--- src/rtl/bp_pkg.sv ---
// Shared definitions for the branch trace sequencer: sequencer states and record width.
package bp_pkg;

  localparam int ADDR_WIDTH_DEF = 8;
  localparam int REC_W          = ADDR_WIDTH_DEF + 1;

  typedef enum logic [2:0] {
    INIT  = 3'd0,
    IDLE  = 3'd1,
    ISSUE = 3'd2,
    WAIT  = 3'd3,
    GAP   = 3'd4
  } state_t;

endpackage

--- src/rtl/branch_rec_fifo.sv ---
// Synchronous record buffer; pointers carry an extra wrap bit to tell full from empty.
module branch_rec_fifo
  import bp_pkg::*;
#(
  parameter int WIDTH = REC_W,
  parameter int DEPTH = 4
) (
  input  logic             clk,
  input  logic             rst_n,
  input  logic             wr_en,
  input  logic [WIDTH-1:0] din,
  input  logic             rd_en,
  output logic             full,
  output logic             empty,
  output logic [WIDTH-1:0] dout
);

  localparam int PW = $clog2(DEPTH);

  logic [WIDTH-1:0] mem [DEPTH];
  logic [PW:0]      wr_ptr;
  logic [PW:0]      rd_ptr;

  assign empty = (wr_ptr == rd_ptr);
  assign full  = (wr_ptr[PW] != rd_ptr[PW]) && (wr_ptr[PW-1:0] == rd_ptr[PW-1:0]);
  assign dout  = mem[rd_ptr[PW-1:0]];

  always_ff @(posedge clk) begin
    if (!rst_n) begin
      wr_ptr <= '0;
      rd_ptr <= '0;
    end else begin
      if (wr_en && !full) begin
        mem[wr_ptr[PW-1:0]] <= din;
        wr_ptr              <= wr_ptr + 1'b1;
      end
      if (rd_en && !empty) begin
        rd_ptr <= rd_ptr + 1'b1;
      end
    end
  end

endmodule

--- src/rtl/branch_trace_sequencer.sv ---
// Feeds buffered branch records to the perceptron predictor one at a time over its edge-triggered
// new-data handshake, and scores each prediction in saturating statistics counters.
module branch_trace_sequencer
  import bp_pkg::*;
#(
  parameter int ADDR_WIDTH     = ADDR_WIDTH_DEF,
  parameter int FIFO_DEPTH     = 4,
  parameter int CNT_WIDTH      = 16,
  parameter int TIMEOUT_CYCLES = 64
) (
  input  logic                  clk,
  input  logic                  rst_n,
  input  logic                  in_valid,
  output logic                  in_ready,
  input  logic [ADDR_WIDTH-1:0] in_addr,
  input  logic                  in_taken,
  output logic [ADDR_WIDTH-1:0] bp_inst_addr,
  output logic                  bp_new_data,
  output logic                  bp_dir_truth,
  input  logic                  bp_pred_ready,
  input  logic                  bp_prediction,
  input  logic                  bp_training_done,
  input  logic                  bp_mem_rst_done,
  input  logic                  clear_stats,
  output logic                  busy,
  output logic [CNT_WIDTH-1:0]  total_cnt,
  output logic [CNT_WIDTH-1:0]  mispred_cnt,
  output logic                  timeout_err
);

  localparam int RW = ADDR_WIDTH + 1;
  localparam int TW = $clog2(TIMEOUT_CYCLES);
  localparam logic [CNT_WIDTH-1:0] CNT_MAX = '1;
  localparam logic [TW-1:0]        T_LAST  = TW'(TIMEOUT_CYCLES - 1);

  state_t          state;
  state_t          state_nx;
  logic [TW-1:0]   timer;
  logic            pred_seen;
  logic            pred_val;
  logic            push;
  logic            pop;
  logic            full;
  logic            empty;
  logic [RW-1:0]   head;
  logic            done_ok;
  logic            timed_out;
  logic            miss;

  branch_rec_fifo #(.WIDTH(RW), .DEPTH(FIFO_DEPTH)) u_fifo (
    .clk   (clk),
    .rst_n (rst_n),
    .wr_en (push),
    .din   ({in_addr, in_taken}),
    .rd_en (pop),
    .full  (full),
    .empty (empty),
    .dout  (head)
  );

  // Nothing is accepted until the predictor memory has been cleared.
  assign in_ready    = (state != INIT) && !full;
  assign push        = in_valid && in_ready;
  assign pop         = (state == IDLE) && !empty;
  assign bp_new_data = (state == ISSUE) || (state == WAIT);
  assign busy        = bp_new_data || (state == GAP);
  assign done_ok     = (state == WAIT) && bp_training_done;
  assign timed_out   = (state == WAIT) && !bp_training_done && (timer == T_LAST);
  // A prediction arriving together with training_done is scored directly.
  assign miss        = bp_pred_ready ? (bp_prediction != bp_dir_truth)
                                     : (!pred_seen || (pred_val != bp_dir_truth));

  always_comb begin
    state_nx = state;
    case (state)
      INIT:    if (bp_mem_rst_done) state_nx = IDLE;
      IDLE:    if (!empty) state_nx = ISSUE;
      ISSUE:   state_nx = WAIT;
      WAIT:    if (done_ok || timed_out) state_nx = GAP;
      GAP:     state_nx = IDLE;
      default: state_nx = INIT;
    endcase
  end

  always_ff @(posedge clk) begin
    if (!rst_n) begin
      state        <= INIT;
      timer        <= '0;
      pred_seen    <= 1'b0;
      pred_val     <= 1'b0;
      bp_inst_addr <= '0;
      bp_dir_truth <= 1'b0;
    end else begin
      state <= state_nx;
      if (pop) begin
        {bp_inst_addr, bp_dir_truth} <= head;
        pred_seen                    <= 1'b0;
        timer                        <= '0;
      end else if (state == WAIT) begin
        timer <= timer + 1'b1;
        if (bp_pred_ready) begin
          pred_seen <= 1'b1;
          pred_val  <= bp_prediction;
        end
      end
    end
  end

  always_ff @(posedge clk) begin
    if (!rst_n || clear_stats) begin
      total_cnt   <= '0;
      mispred_cnt <= '0;
      timeout_err <= 1'b0;
    end else begin
      if (done_ok) begin
        if (total_cnt != CNT_MAX) total_cnt <= total_cnt + 1'b1;
        if (miss && (mispred_cnt != CNT_MAX)) mispred_cnt <= mispred_cnt + 1'b1;
      end
      if (timed_out) timeout_err <= 1'b1;
    end
  end

endmodule

--- config.mk ---
export PLATFORM = ihp-sg13g2
export DESIGN_NAME = branch_trace_sequencer
export DESIGN_NICKNAME = d
export VERILOG_FILES = /design/src/rtl/bp_pkg.sv /design/src/rtl/branch_rec_fifo.sv /design/src/rtl/branch_trace_sequencer.sv
export SDC_FILE = /design/constraint.sdc
export NUM_CORES = 1
export LEC_CHECK = 0
export ABC_AREA = 1
export BUFFER_PORTS_ARGS = -buffer_cell sg13g2_buf_2
export CAP_MARGIN = 20
export CORE_AREA = 18 18 121 225
export DETAILED_ROUTE_END_ITERATION = 8
export DIE_AREA = 0 0 139 243
export GPL_TIMING_DRIVEN = 0
export HOLD_SLACK_MARGIN = 0.06
export SLEW_MARGIN = 20
export SYNTH_ARGS = -nofsm -noshare
export SYNTH_HDL_FRONTEND = slang
export SYNTH_HIERARCHICAL = 1
export SYNTH_SLANG_ARGS = --single-unit
--- constraint.sdc ---
create_clock -name clk -period 1.45 [get_ports clk]
set_input_delay 0.145 -clock clk [delete_from_list [all_inputs] [get_ports clk]]
set_output_delay 0.145 -clock clk [all_outputs]
set_load 0.005 [all_outputs]
* Yosys cells after proc, flatten, opt, wreduce, memory -nomap -nowiden *
Memories as Yosys holds them, arrays and structs flattened. A register that Yosys moved wholly into a read port is not among the register bits.
Cells that the tools add are included.

storage, ports and cells
  word-level logic and storage cells = 69
  memories kept = 1
  bits of input ports = 17
  RAM bits = 36
  flip-flop bits (word level) = 50
  output and inout bits = 45

memories
  memory      words  width  rd ports  clocked after memory_dff  write ports  RTL line               text
  u_fifo.mem  4      9      1         1                         1            branch_rec_fifo.sv:20  logic [WIDTH-1:0] mem [DEPTH];

cells by class
  eq/ne operators = 15
  add/sub/neg operators = 5
  bitwise operators = 2
  mux-type cells = 8
  reductions and logical operators = 29

operator list
  cell                   number
  $add 16x1->16 const B  2
  $ne 16x16->1 const B   2
  $pmux 3 s5             1
  $logic_and 1x1->1      10
  $mux 3                 3
  $add 3x1->3 const B    2
  $add 6x1->6 const B    1
  $eq 3x2->1 const B     2
  $eq 6x6->1 const B     1
  $logic_not 1->1        6
  $reduce_and 2->1       3
  $reduce_and 3->1       2
  $logic_or 1x1->1       5
  $mux 1                 4
  $ne 2x2->1 const B     2
  $eq 3x1->1 const B     1
  $eq 3x3->1             1
  $eq 3x3->1 const B     1
  $logic_not 3->1        1
  $ne 1x1->1             3
  $reduce_bool 3->1      1
  $eq 2x2->1             1
  $ne 2x1->1 const B     1
  $not 1->1              2
  $reduce_or 2->1        1

* Logic depth before layout (Yosys ltp) *
Gate-level depths: netlist of run 1.

  depth in word-level cells = 9
  gate-level depth with buffers = 15

* Modules after synthesis *
The synthesis of run 1 kept the hierarchy.

modules (own cells, without submodules)
  module                  area each (um2)  sequential area each (um2)  cells each  times used
  branch_trace_sequencer  5,044.0          2,596.4                     342         1
  branch_rec_fifo         4,000.4          2,155.5                     261         1

* Worst setup path after synthesis of run 1 *
No wires, ideal clock.

  path type = reg2reg
  start point = register u_fifo.wr_ptr[1]
  end point = memory u_fifo/mem[0][2] (netlist bit)
  slack = 0.079 ns
  setup time = 0.117 ns
  arrival = 1.254 ns
  stages on the path, launching flop included = 11
  buffers on the path = 1
  cell sequence = dfrbpq_1 xnor2_1 nand2_2 nor2b_2 nor2_1 and2_1 inv_1 nor3_2 buf_8 nand3_1 nand2_1

on the way
  cells in the longest elaborated chain, start to end = 9

RTL lines
  item                          RTL line                      text
  start: declaration            branch_rec_fifo.sv:21         logic [PW:0] wr_ptr;
  start signal: assignment      branch_rec_fifo.sv:35         wr_ptr <= wr_ptr + 1'b1;
  $eq 2x2->1                    branch_rec_fifo.sv:25         assign full = (wr_ptr[PW] != rd_ptr[PW]) && (wr_ptr[PW-1:0] == rd_ptr[PW-1:0]);
  $logic_and 1x1->1             branch_rec_fifo.sv:25
  named net full                branch_trace_sequencer.sv:43  logic full;
  $logic_not 1->1               branch_trace_sequencer.sv:62  assign in_ready = (state != INIT) && !full;
  $logic_and 1x1->1             branch_trace_sequencer.sv:62
  named net in_ready            branch_trace_sequencer.sv:14  output logic in_ready,
  $logic_and 1x1->1             branch_trace_sequencer.sv:63  assign push = in_valid && in_ready;
  named net push                branch_trace_sequencer.sv:41  logic push;
  $logic_and 1x1->1             branch_rec_fifo.sv:33         if (wr_en && !full) begin
  $mux 1                        branch_rec_fifo.sv:33
  $mux 1                        branch_rec_fifo.sv:29         if (!rst_n) begin
  $mux 1 (implied by the code)  branch_rec_fifo.sv:34         mem[wr_ptr[PW-1:0]] <= din;
  end: declaration              branch_rec_fifo.sv:20

The timed path passes the listed nets, and every way through them passes these cells.

* Worst setup path in the final report of run 1 *
  start point = register mispred_cnt[0]
  end point = register mispred_cnt[11]

on the way
  cells in the longest elaborated chain, start to end = 3

RTL lines
  item                                                   RTL line                       text
  start: declaration                                     branch_trace_sequencer.sv:27   output logic [CNT_WIDTH-1:0] mispred_cnt,
  start signal: assignment                               branch_trace_sequencer.sv:117  if (miss && (mispred_cnt != CNT_MAX)) mispred_cnt <= mispred_cnt + 1'b1;
  branches (longest 3 deep; another with $add 16x1->16)  -

Several ways; the timed one is not identified.
A chain may end at the register's enable or synchronous reset.

==> parameters.txt, run 1 <==
Parameter                              Value

Layout
  Final net count    904
  Area of all placed cells without fillers    0.0125 sq mm
  Number of inserted diodes    0
  Total area of multi-input combinational cells    0.00386 sq mm
  Number of standard cells in the layout, taps in and fillers out    900
  # fillers    1125
  Register cell area after layout    0.00478 sq mm
  Layout area overhead    38.5%
  Fraction of layout cells with a size suffix above 1    0.219

Place
  HPWL after detailed placement    16800 um
  Post-placement worst setup slack    -0.651 ns
  Inst Count DP    790
  Placed cell area    0.0105 sq mm
  Placer's final routability congestion estimate    0.490
  Quantity of I/O buffers inserted on ports    61

STA
  Fmax    671 MHz
  Smallest setup slack after layout    -0.0400 ns
  Setup repair after global routing missed its margin    yes
  Setup TNS    -0.106 ns
  Worst slew margin relative to its limit    0.874
  Max Slew Vio Count    0
  Final hold violation count    0
  Pins over their fanout limit    1
  Final Critical Period    1.49 ns
  Post-route clock period utilization    1.03
  Clk_skew    0.00736 ns
  Transition time at the pin with the least slew margin    0.316 ns
  Finish-stage setup viols    6

Power
  Relative contribution of the clock network to total power    0.349
  Power consumption    7200 uW
  Max VDD drop    0.00524 V
  Switching component of the power    1270 uW
  Switching share of power    0.176
  Relative contribution of combinational cells to total power    0.084
  Total power per unit cell area    575 mW/mm^2
  Register share of total power    0.566
  Internal Power    5930 uW
  Static leakage power    0.602 uW

Synthesis
  Commonest cells in the synthesized netlist    133 x sg13g2_nand2_1, 97 x sg13g2_dfrbpq_1, 61 x sg13g2_a21oi_1, 60 x sg13g2_nand3_1, 58 x sg13g2_inv_1
  Yosys warning total    4
  Share of Yosys cell area claimed by the top area cell type    0.525
  Leading register cell type out of synthesis    sg13g2_dfrbpq_1
  Netlist area before placement    0.00904 sq mm
  Cells taking the most area after synthesis    sg13g2_dfrbpq_1 53%, sg13g2_nand2_1 11%, sg13g2_a21oi_1 6.1%
  Most common cell in the synthesized netlist    sg13g2_nand2_1
  Cell count after synthesis    603
  Yosys top cell by area    sg13g2_dfrbpq_1
  Distinct cell type count of the synthesized netlist    30
  Mean instance size in the synthesized netlist    15.0 sq um
  Portion of the post-synthesis area used by sequential elements    0.525
  Number of synthesized register bits    97

Setup path
  Number of cells on the critical path    13
  Cells along the critical path    buf_2 > nand2_2 > nor3_2 > nand4_1 > buf_2 > nor2_2 > nand2_2 > nor2_2 > nand3_1 > inv_1 > nand3_1 > nand2_1 > nor2_2
  Reg-to-reg slack, setup    -0.04 ns
  CP Launch Type    register
  Largest fanout on the critical path    4
  Cell with the largest stage delay on the worst path    sg13g2_dfrbpq_2
  Data arrival time at the worst-slack endpoint    1.67 ns
  Element type at the critical path end    register
  Kind of cell with the highest combined delay on the critical path    simple AND/OR/NAND/NOR gates
  Most frequent CP cell    sg13g2_nor2_2
  Type of the worst setup path    reg -> reg
  Largest incremental delay on the critical path    0.19 ns
  Length in cells of the worst reg-to-reg path    13
  Worst path required time    1.63 ns
  Count of buffer and inverter cells on the critical path    3

Global route
  Pin count of the biggest net entering global routing    17
  All-Layer GR Usage    0.0893
  Wire length of the first global-routing pass    32600 um
  Number of antenna violations at the first check in global routing    0
  Via count of the first global-routing pass    4842
  Overflow left after global routing    0

Route
  Final wirelength    21900 um
  Mean routed wirelength per cell    24.3 um
  Post-detailed-route via-to-cell ratio    5.59
  Drt initial violations    356
  Total number of vias    5027
  Drt pass-1 iters    5
  Detailed-route DRC error count    0
  Number of antenna-violating nets in the routed design    0

CTS
  TritonCTS clock tree    built
  Root Buffer    sg13g2_buf_8
  Maximum number of buffers from clock root to sink    2
  Number of buffers added by the clock tree synthesis step    17
  H-Tree Level Count    4
  Worst skew pair latency    0.30 ns
  Clock slew at reported path FFs    0.03 ns
  Count of clock tree sinks    97

Run
  Number of maximum-capacitance constraint violations    0

Hold path
  Class of the tightest hold or removal check    in -> reg
  Number of cells on the worst hold path    4

Floorplanning
  Core area    0.0210 sq mm
  Effective utilization at floorplan    0.431
  Full die area    0.0338 sq mm
  Die height    243 um
  Number of primary I/O pins    62
  Number of tap instances    0
  Number of core rows    54
  Die X-Extent    139 um

Outcome
  Status    finished with violations
  Violations in the final reports    max-fanout violations, negative setup slack
flip-flops by register name, summed over array words and instances (netlist names), named ones only:
| register | count |
|---|---|
| total_cnt | 16 |
| bp_inst_addr | 8 |
| u_fifo/rd_ptr | 3 |
| timer | 6 |
| u_fifo/wr_ptr | 3 |
| timeout_err | 1 |
| state | 3 |
| pred_val | 1 |
| bp_dir_truth | 1 |
| pred_seen | 1 |
| mispred_cnt | 16 |
| u_fifo/mem | 36 |
through the flow:
| stage | util | hold slack [ns] |
|---|---|---|
| floorplan | - | 0.232 |
| global placement | 0.491 | 0.282 |
| detailed placement | 0.501 | 0.285 |
| CTS | 0.582 | 0.0843 |
| global route | 0.597 | 0.0832 |
| finish | 0.597 | 0.0995 |
area by class of cell:
cell class,instances,share of cell area
Timing Repair Buffer,170,0.139
Inverter,63,0.0288
Multi-Input combinational cell,420,0.308
Tie cell,97,0.0562
Clock buffer,17,0.0598
Sequential cell,97,0.381
Clock inverter,15,0.00652
Buffer,21,0.0200
metal layers:
layer / wire (um) / track usage
Metal5: 0 / 0
Metal2: 11900 / 0.256
Metal4: 2710 / 0.0242
Metal3: 7260 / 0.101
final timing paths:
check | to | start
worst max register to register | mispred_cnt[11]$_SDFFE_PP0P_ | mispred_cnt[0]$_SDFFE_PP0P_
worst min register to register | timeout_err$_SDFFE_PP0P_ | timeout_err$_SDFFE_PP0P_
worst min-delay path | total_cnt[12]$_SDFFE_PP0P_ | clear_stats
worst max-delay path | mispred_cnt[11]$_SDFFE_PP0P_ | mispred_cnt[0]$_SDFFE_PP0P_
tightest hold or removal path: stages:
cell            delay [ns]
sg13g2_buf_2          0.06
sg13g2_nor2_1         0.07
sg13g2_nand2_1        0.06
sg13g2_nor2_1         0.04
power by group through the flow:
stage,clock [uW],sequential [uW],combinational [uW]
floorplan,0,4080,349
detailed placement,0,4110,516
finish,2520,4080,608
CTS,2560,4080,577
global route,2670,4090,680
global placement,0,4110,477
cells by family (layout without fill, tap and decap cells):
logic type | count (synthesis) | count (layout) | share of synthesized area
AND/OR/NAND/NOR | 315 | 315 | 0.292
buffers and inverters | 84 | 286 | 0.0634
other | 2 | 97 | 0.00160
XOR/XNOR | 14 | 14 | 0.0225
AO/OA/AOI/OAI | 91 | 91 | 0.0946
flip-flops | 97 | 97 | 0.525
what timing repair did:
action	in CTS	in global routing
resized for setup	64	38
setup buffers	47	25
endpoints found under the hold margin	38	0
pin swaps	20	26
cloned	0	0
hold buffers	11	0
endpoints found under the setup margin	87	81
cell usage in the layout (no fill, tap or decap), types with 12 or more instances in the layout:
master             n
sg13g2_nand2_1   122
sg13g2_tiehi      97
sg13g2_dfrbpq_1   84
sg13g2_buf_2      80
sg13g2_buf_1      77
sg13g2_inv_1      70
sg13g2_nand3_1    60
sg13g2_a21oi_1    57
sg13g2_nor2_1     31
sg13g2_nor3_1     23
sg13g2_buf_16     19
sg13g2_nand2_2    18
sg13g2_o21ai_1    17
sg13g2_nor2_2     16
sg13g2_dfrbpq_2   13
sg13g2_nor3_2     12
sg13g2_xnor2_1    12
sg13g2_buf_8      12
No activity file was read; power rests on OpenSTA's default activity.
==> inputs of run 2 (changes only) <==
--- a/config.mk
+++ b/config.mk
@@ -9,6 +9,7 @@
 export BUFFER_PORTS_ARGS = -buffer_cell sg13g2_buf_2
 export CAP_MARGIN = 20
 export CORE_AREA = 18 18 121 225
+export CTS_BUF_LIST = sg13g2_buf_16
 export DETAILED_ROUTE_END_ITERATION = 8
 export DIE_AREA = 0 0 139 243
 export GPL_TIMING_DRIVEN = 0
==> parameters.txt, run 2 (same netlist as run 1, synthesis figures left out) <==
Parameter                              Value

STA
  Clk_skew    0.00654 ns (was 0.00736 ns)
  Fmax    672 MHz (was 671 MHz)
  Smallest setup slack after layout    -0.0383 ns (was -0.0400 ns)
  Pins over their fanout limit    1 (unchanged)
  Final hold violation count    0 (unchanged)
  Post-route clock period utilization    1.03 (about the same)
  Tightest hold margin    0.119 ns (was 0.0995 ns)
  Finish-stage setup viols    6 (unchanged)
  Transition time at the pin with the least slew margin    0.316 ns (about the same)
  Final Critical Period    1.49 ns (about the same)
  Setup repair after global routing missed its margin    yes (unchanged)
  Max Slew Vio Count    0 (unchanged)
  Worst slew margin relative to its limit    0.874 (about the same)

Hold path
  Number of cells on the worst hold path    3 (was 4)
  Hold Crit Endpoint    u_fifo/mem[0][6]$_DFFE_PP_ (was total_cnt[12]$_SDFFE_PP0P_)
  Hold Crit Start    in_addr[5] (was clear_stats)
  Class of the tightest hold or removal check    in -> reg (unchanged)

Power
  Switching component of the power    1270 uW (about the same)
  Max VDD drop    0.00517 V (was 0.00524 V)
  Relative contribution of combinational cells to total power    0.081 (was 0.084)
  Total power per unit cell area    583 mW/mm^2 (was 575 mW/mm^2)
  Relative contribution of the clock network to total power    0.354 (was 0.349)
  Static leakage power    0.610 uW (was 0.602 uW)
  Power consumption    7220 uW (was 7200 uW)
  Register share of total power    0.565 (was 0.566)
  Internal Power    5960 uW (was 5930 uW)
  Switching share of power    0.175 (was 0.176)

Outcome
  Status    finished with violations (unchanged)
  Violations in the final reports    max-fanout violations, negative setup slack (unchanged)

Global route
  Wire length of the first global-routing pass    32400 um (was 32600 um)
  Metal4 track demand over resource in global routing    0.0227 (was 0.0242)
  GR Metal2 Demand/Resource    0.256 (about the same)
  Pin count of the biggest net entering global routing    17 (unchanged)
  Overflow left after global routing    0 (unchanged)
  All-Layer GR Usage    0.0889 (was 0.0893)
  Metal3 layer usage reported by global route    0.101 (about the same)
  Number of antenna violations at the first check in global routing    0 (unchanged)
  Grt peak-use layer    Metal2 (unchanged)
  Via count of the first global-routing pass    4805 (was 4842)

Setup path
  Largest incremental delay on the critical path    0.19 ns (about the same)
  Reg-to-reg critical path startpoint    mispred_cnt[0]$_SDFFE_PP0P_ (unchanged)
  Reg-to-reg slack, setup    -0.04 ns (about the same)
  CP Launch Type    register (unchanged)
  Element type at the critical path end    register (unchanged)
  Length in cells of the worst reg-to-reg path    13 (unchanged)
  Cells along the critical path    buf_2 > nand2_2 > nor3_2 > nand4_1 > buf_2 > nor2_2 > nand2_2 > nor2_2 > buf_1 > buf_1 > nand3_1 > nand2_2 > nor2_2 (was buf_2 > nand2_2 > nor3_2 > nand4_1 > buf_2 > nor2_2 > nand2_2 > nor2_2 > nand3_1 > inv_1 > nand3_1 > nand2_1 > nor2_2)
  Cell with the largest stage delay on the worst path    sg13g2_dfrbpq_2 (unchanged)
  Data arrival time at the worst-slack endpoint    1.58 ns (was 1.67 ns)
  Largest fanout on the critical path    4 (unchanged)
  Worst path required time    1.54 ns (was 1.63 ns)
  Type of the worst setup path    reg -> reg (unchanged)
  Capture instance of the worst register-to-register path    mispred_cnt[9]$_SDFFE_PP0P_ (was mispred_cnt[11]$_SDFFE_PP0P_)

CTS
  Clock slew at reported path FFs    0.03 ns (about the same)
  Worst skew pair latency    0.22 ns (was 0.30 ns)
  Number of buffers inserted by hold repair at cts    0 (was 11)
  H-Tree Level Count    4 (unchanged)
  Maximum number of buffers from clock root to sink    2 (unchanged)
  Number of buffers added by the clock tree synthesis step    17 (unchanged)
  Count of clock tree sinks    97 (unchanged)
  TritonCTS clock tree    built (unchanged)
  Root Buffer    sg13g2_buf_16 (was sg13g2_buf_8)

Route
  Drt pass-1 iters    4 (was 5)
  Total number of vias    5018 (was 5027)
  Mean routed wirelength per cell    24.5 um (was 24.3 um)
  Number of antenna-violating nets in the routed design    0 (unchanged)
  Final wirelength    21900 um (about the same)
  Detailed-route DRC error count    0 (unchanged)
  Drt initial violations    333 (was 356)
  Post-detailed-route via-to-cell ratio    5.63 (was 5.59)

Place
  Placer's final routability congestion estimate    0.490 (unchanged)
  Inst Count DP    790 (unchanged)
  Quantity of I/O buffers inserted on ports    61 (unchanged)
  HPWL after detailed placement    16800 um (unchanged)

Layout
  # fillers    1124 (was 1125)
  Layout area overhead    36.9% (was 38.5%)
  Leading cell type in the layout, fill and taps excluded    sg13g2_nand2_1 (unchanged)
  Leading cell types in the layout, fill and taps excluded    123 x sg13g2_nand2_1, 97 x sg13g2_tiehi, 85 x sg13g2_dfrbpq_1 (was 122 x sg13g2_nand2_1, 97 x sg13g2_tiehi, 84 x sg13g2_dfrbpq_1)
  Final net count    896 (was 904)
  Number of inserted diodes    0 (unchanged)
  Core Util, Final    0.591 (was 0.597)
  Flip-flop count of the largest register after layout    36 (unchanged)
  Register cell area after layout    0.00477 sq mm (was 0.00478 sq mm)
  Number of standard cells in the layout, taps in and fillers out    892 (was 900)
  Total area of multi-input combinational cells    0.00386 sq mm (about the same)
  Fraction of layout cells with a size suffix above 1    0.222 (was 0.219)

Floorplanning
  Die height    243 um (unchanged)
  Core area    0.0210 sq mm (unchanged)
  Number of core rows    54 (unchanged)
  Die X-Extent    139 um (unchanged)
  Effective utilization at floorplan    0.431 (unchanged)
  Number of primary I/O pins    62 (unchanged)
  Full die area    0.0338 sq mm (unchanged)
  Number of tap instances    0 (unchanged)

Run
  Number of maximum-capacitance constraint violations    0 (unchanged)
-- run 2: worst max-delay path by stage --
stage	from	endpoint	slack [ns]	cells after the start
after global routing	mispred_cnt[0]$_SDFFE_PP0P_	mispred_cnt[11]$_SDFFE_PP0P_	-0.15	13
after floorplan	u_fifo/wr_ptr[1]$_SDFFE_PN0P_	u_fifo/mem[0][2]$_DFFE_PP_	0.08	10
after CTS	mispred_cnt[0]$_SDFFE_PP0P_	mispred_cnt[6]$_SDFFE_PP0P_	-0.04	12
after global placement	u_fifo/wr_ptr[0]$_SDFFE_PN0P_	register	-0.38	8
final	mispred_cnt[0]$_SDFFE_PP0P_	mispred_cnt[9]$_SDFFE_PP0P_	-0.04	13
after detailed placement	state[1]$_SDFFE_PN0P_	mispred_cnt[4]$_SDFFE_PP0P_	-0.65	12
-- run 2: power groups by stage --
stage / registers, uW / clock network, uW / logic, uW
2_1_floorplan: 4080 / 0 / 349
3_3_place_gp: 4110 / 0 / 477
3_5_place_dp: 4110 / 0 / 516
4_1_cts: 4090 / 2600 / 558
5_1_grt: 4100 / 2700 / 660
6_report: 4080 / 2560 / 586
-- run 2: critical path: cells and delay by family, from the launching register on --
kind | cells | cell delay (ns)
flops | 1 | 0.19
simple gates | 9 | 0.81
buf+inv | 4 | 0.37
-- run 2: cell type report --
type | count | share of cell area
Clock inverter | 15 | 0.00659
Inverter | 63 | 0.0293
Tie cell | 97 | 0.0568
Sequential cell | 97 | 0.385
Timing Repair Buffer | 162 | 0.128
Clock buffer | 17 | 0.0623
Multi-Input combinational cell | 420 | 0.312
Buffer | 21 | 0.0202
-- run 2: through the flow --
stage                     setup WS, ns  setup TNS [ns]  instance area [sq um]
final                          -0.0383          -0.146                  12400
after global routing            -0.152           -1.93                  12400
after CTS                      -0.0361         -0.0692                  12000
after detailed placement        -0.651          -26.19                  10500
after global placement          -0.381          -12.63                  10300
after floorplan                 0.0788               0                   9730
-- run 2: repair_timing --
action / 4_1_cts / 5_1_grt
gates resized for setup: 64 / 40
hold endpoints to repair: 0 / 0
setup buffers: 46 / 29
setup endpoints to repair: 87 / 78
pin swaps: 20 / 25
-- run 2: metal layers --
layer / up-vias / part of all wire / wire length [um]
Metal1: 2533 / - / -
Metal3: 245 / 0.34 / 7340
Metal2: 2240 / 0.55 / 12000
Metal4: 0 / 0.12 / 2550
Metal5: - / 0 / 0
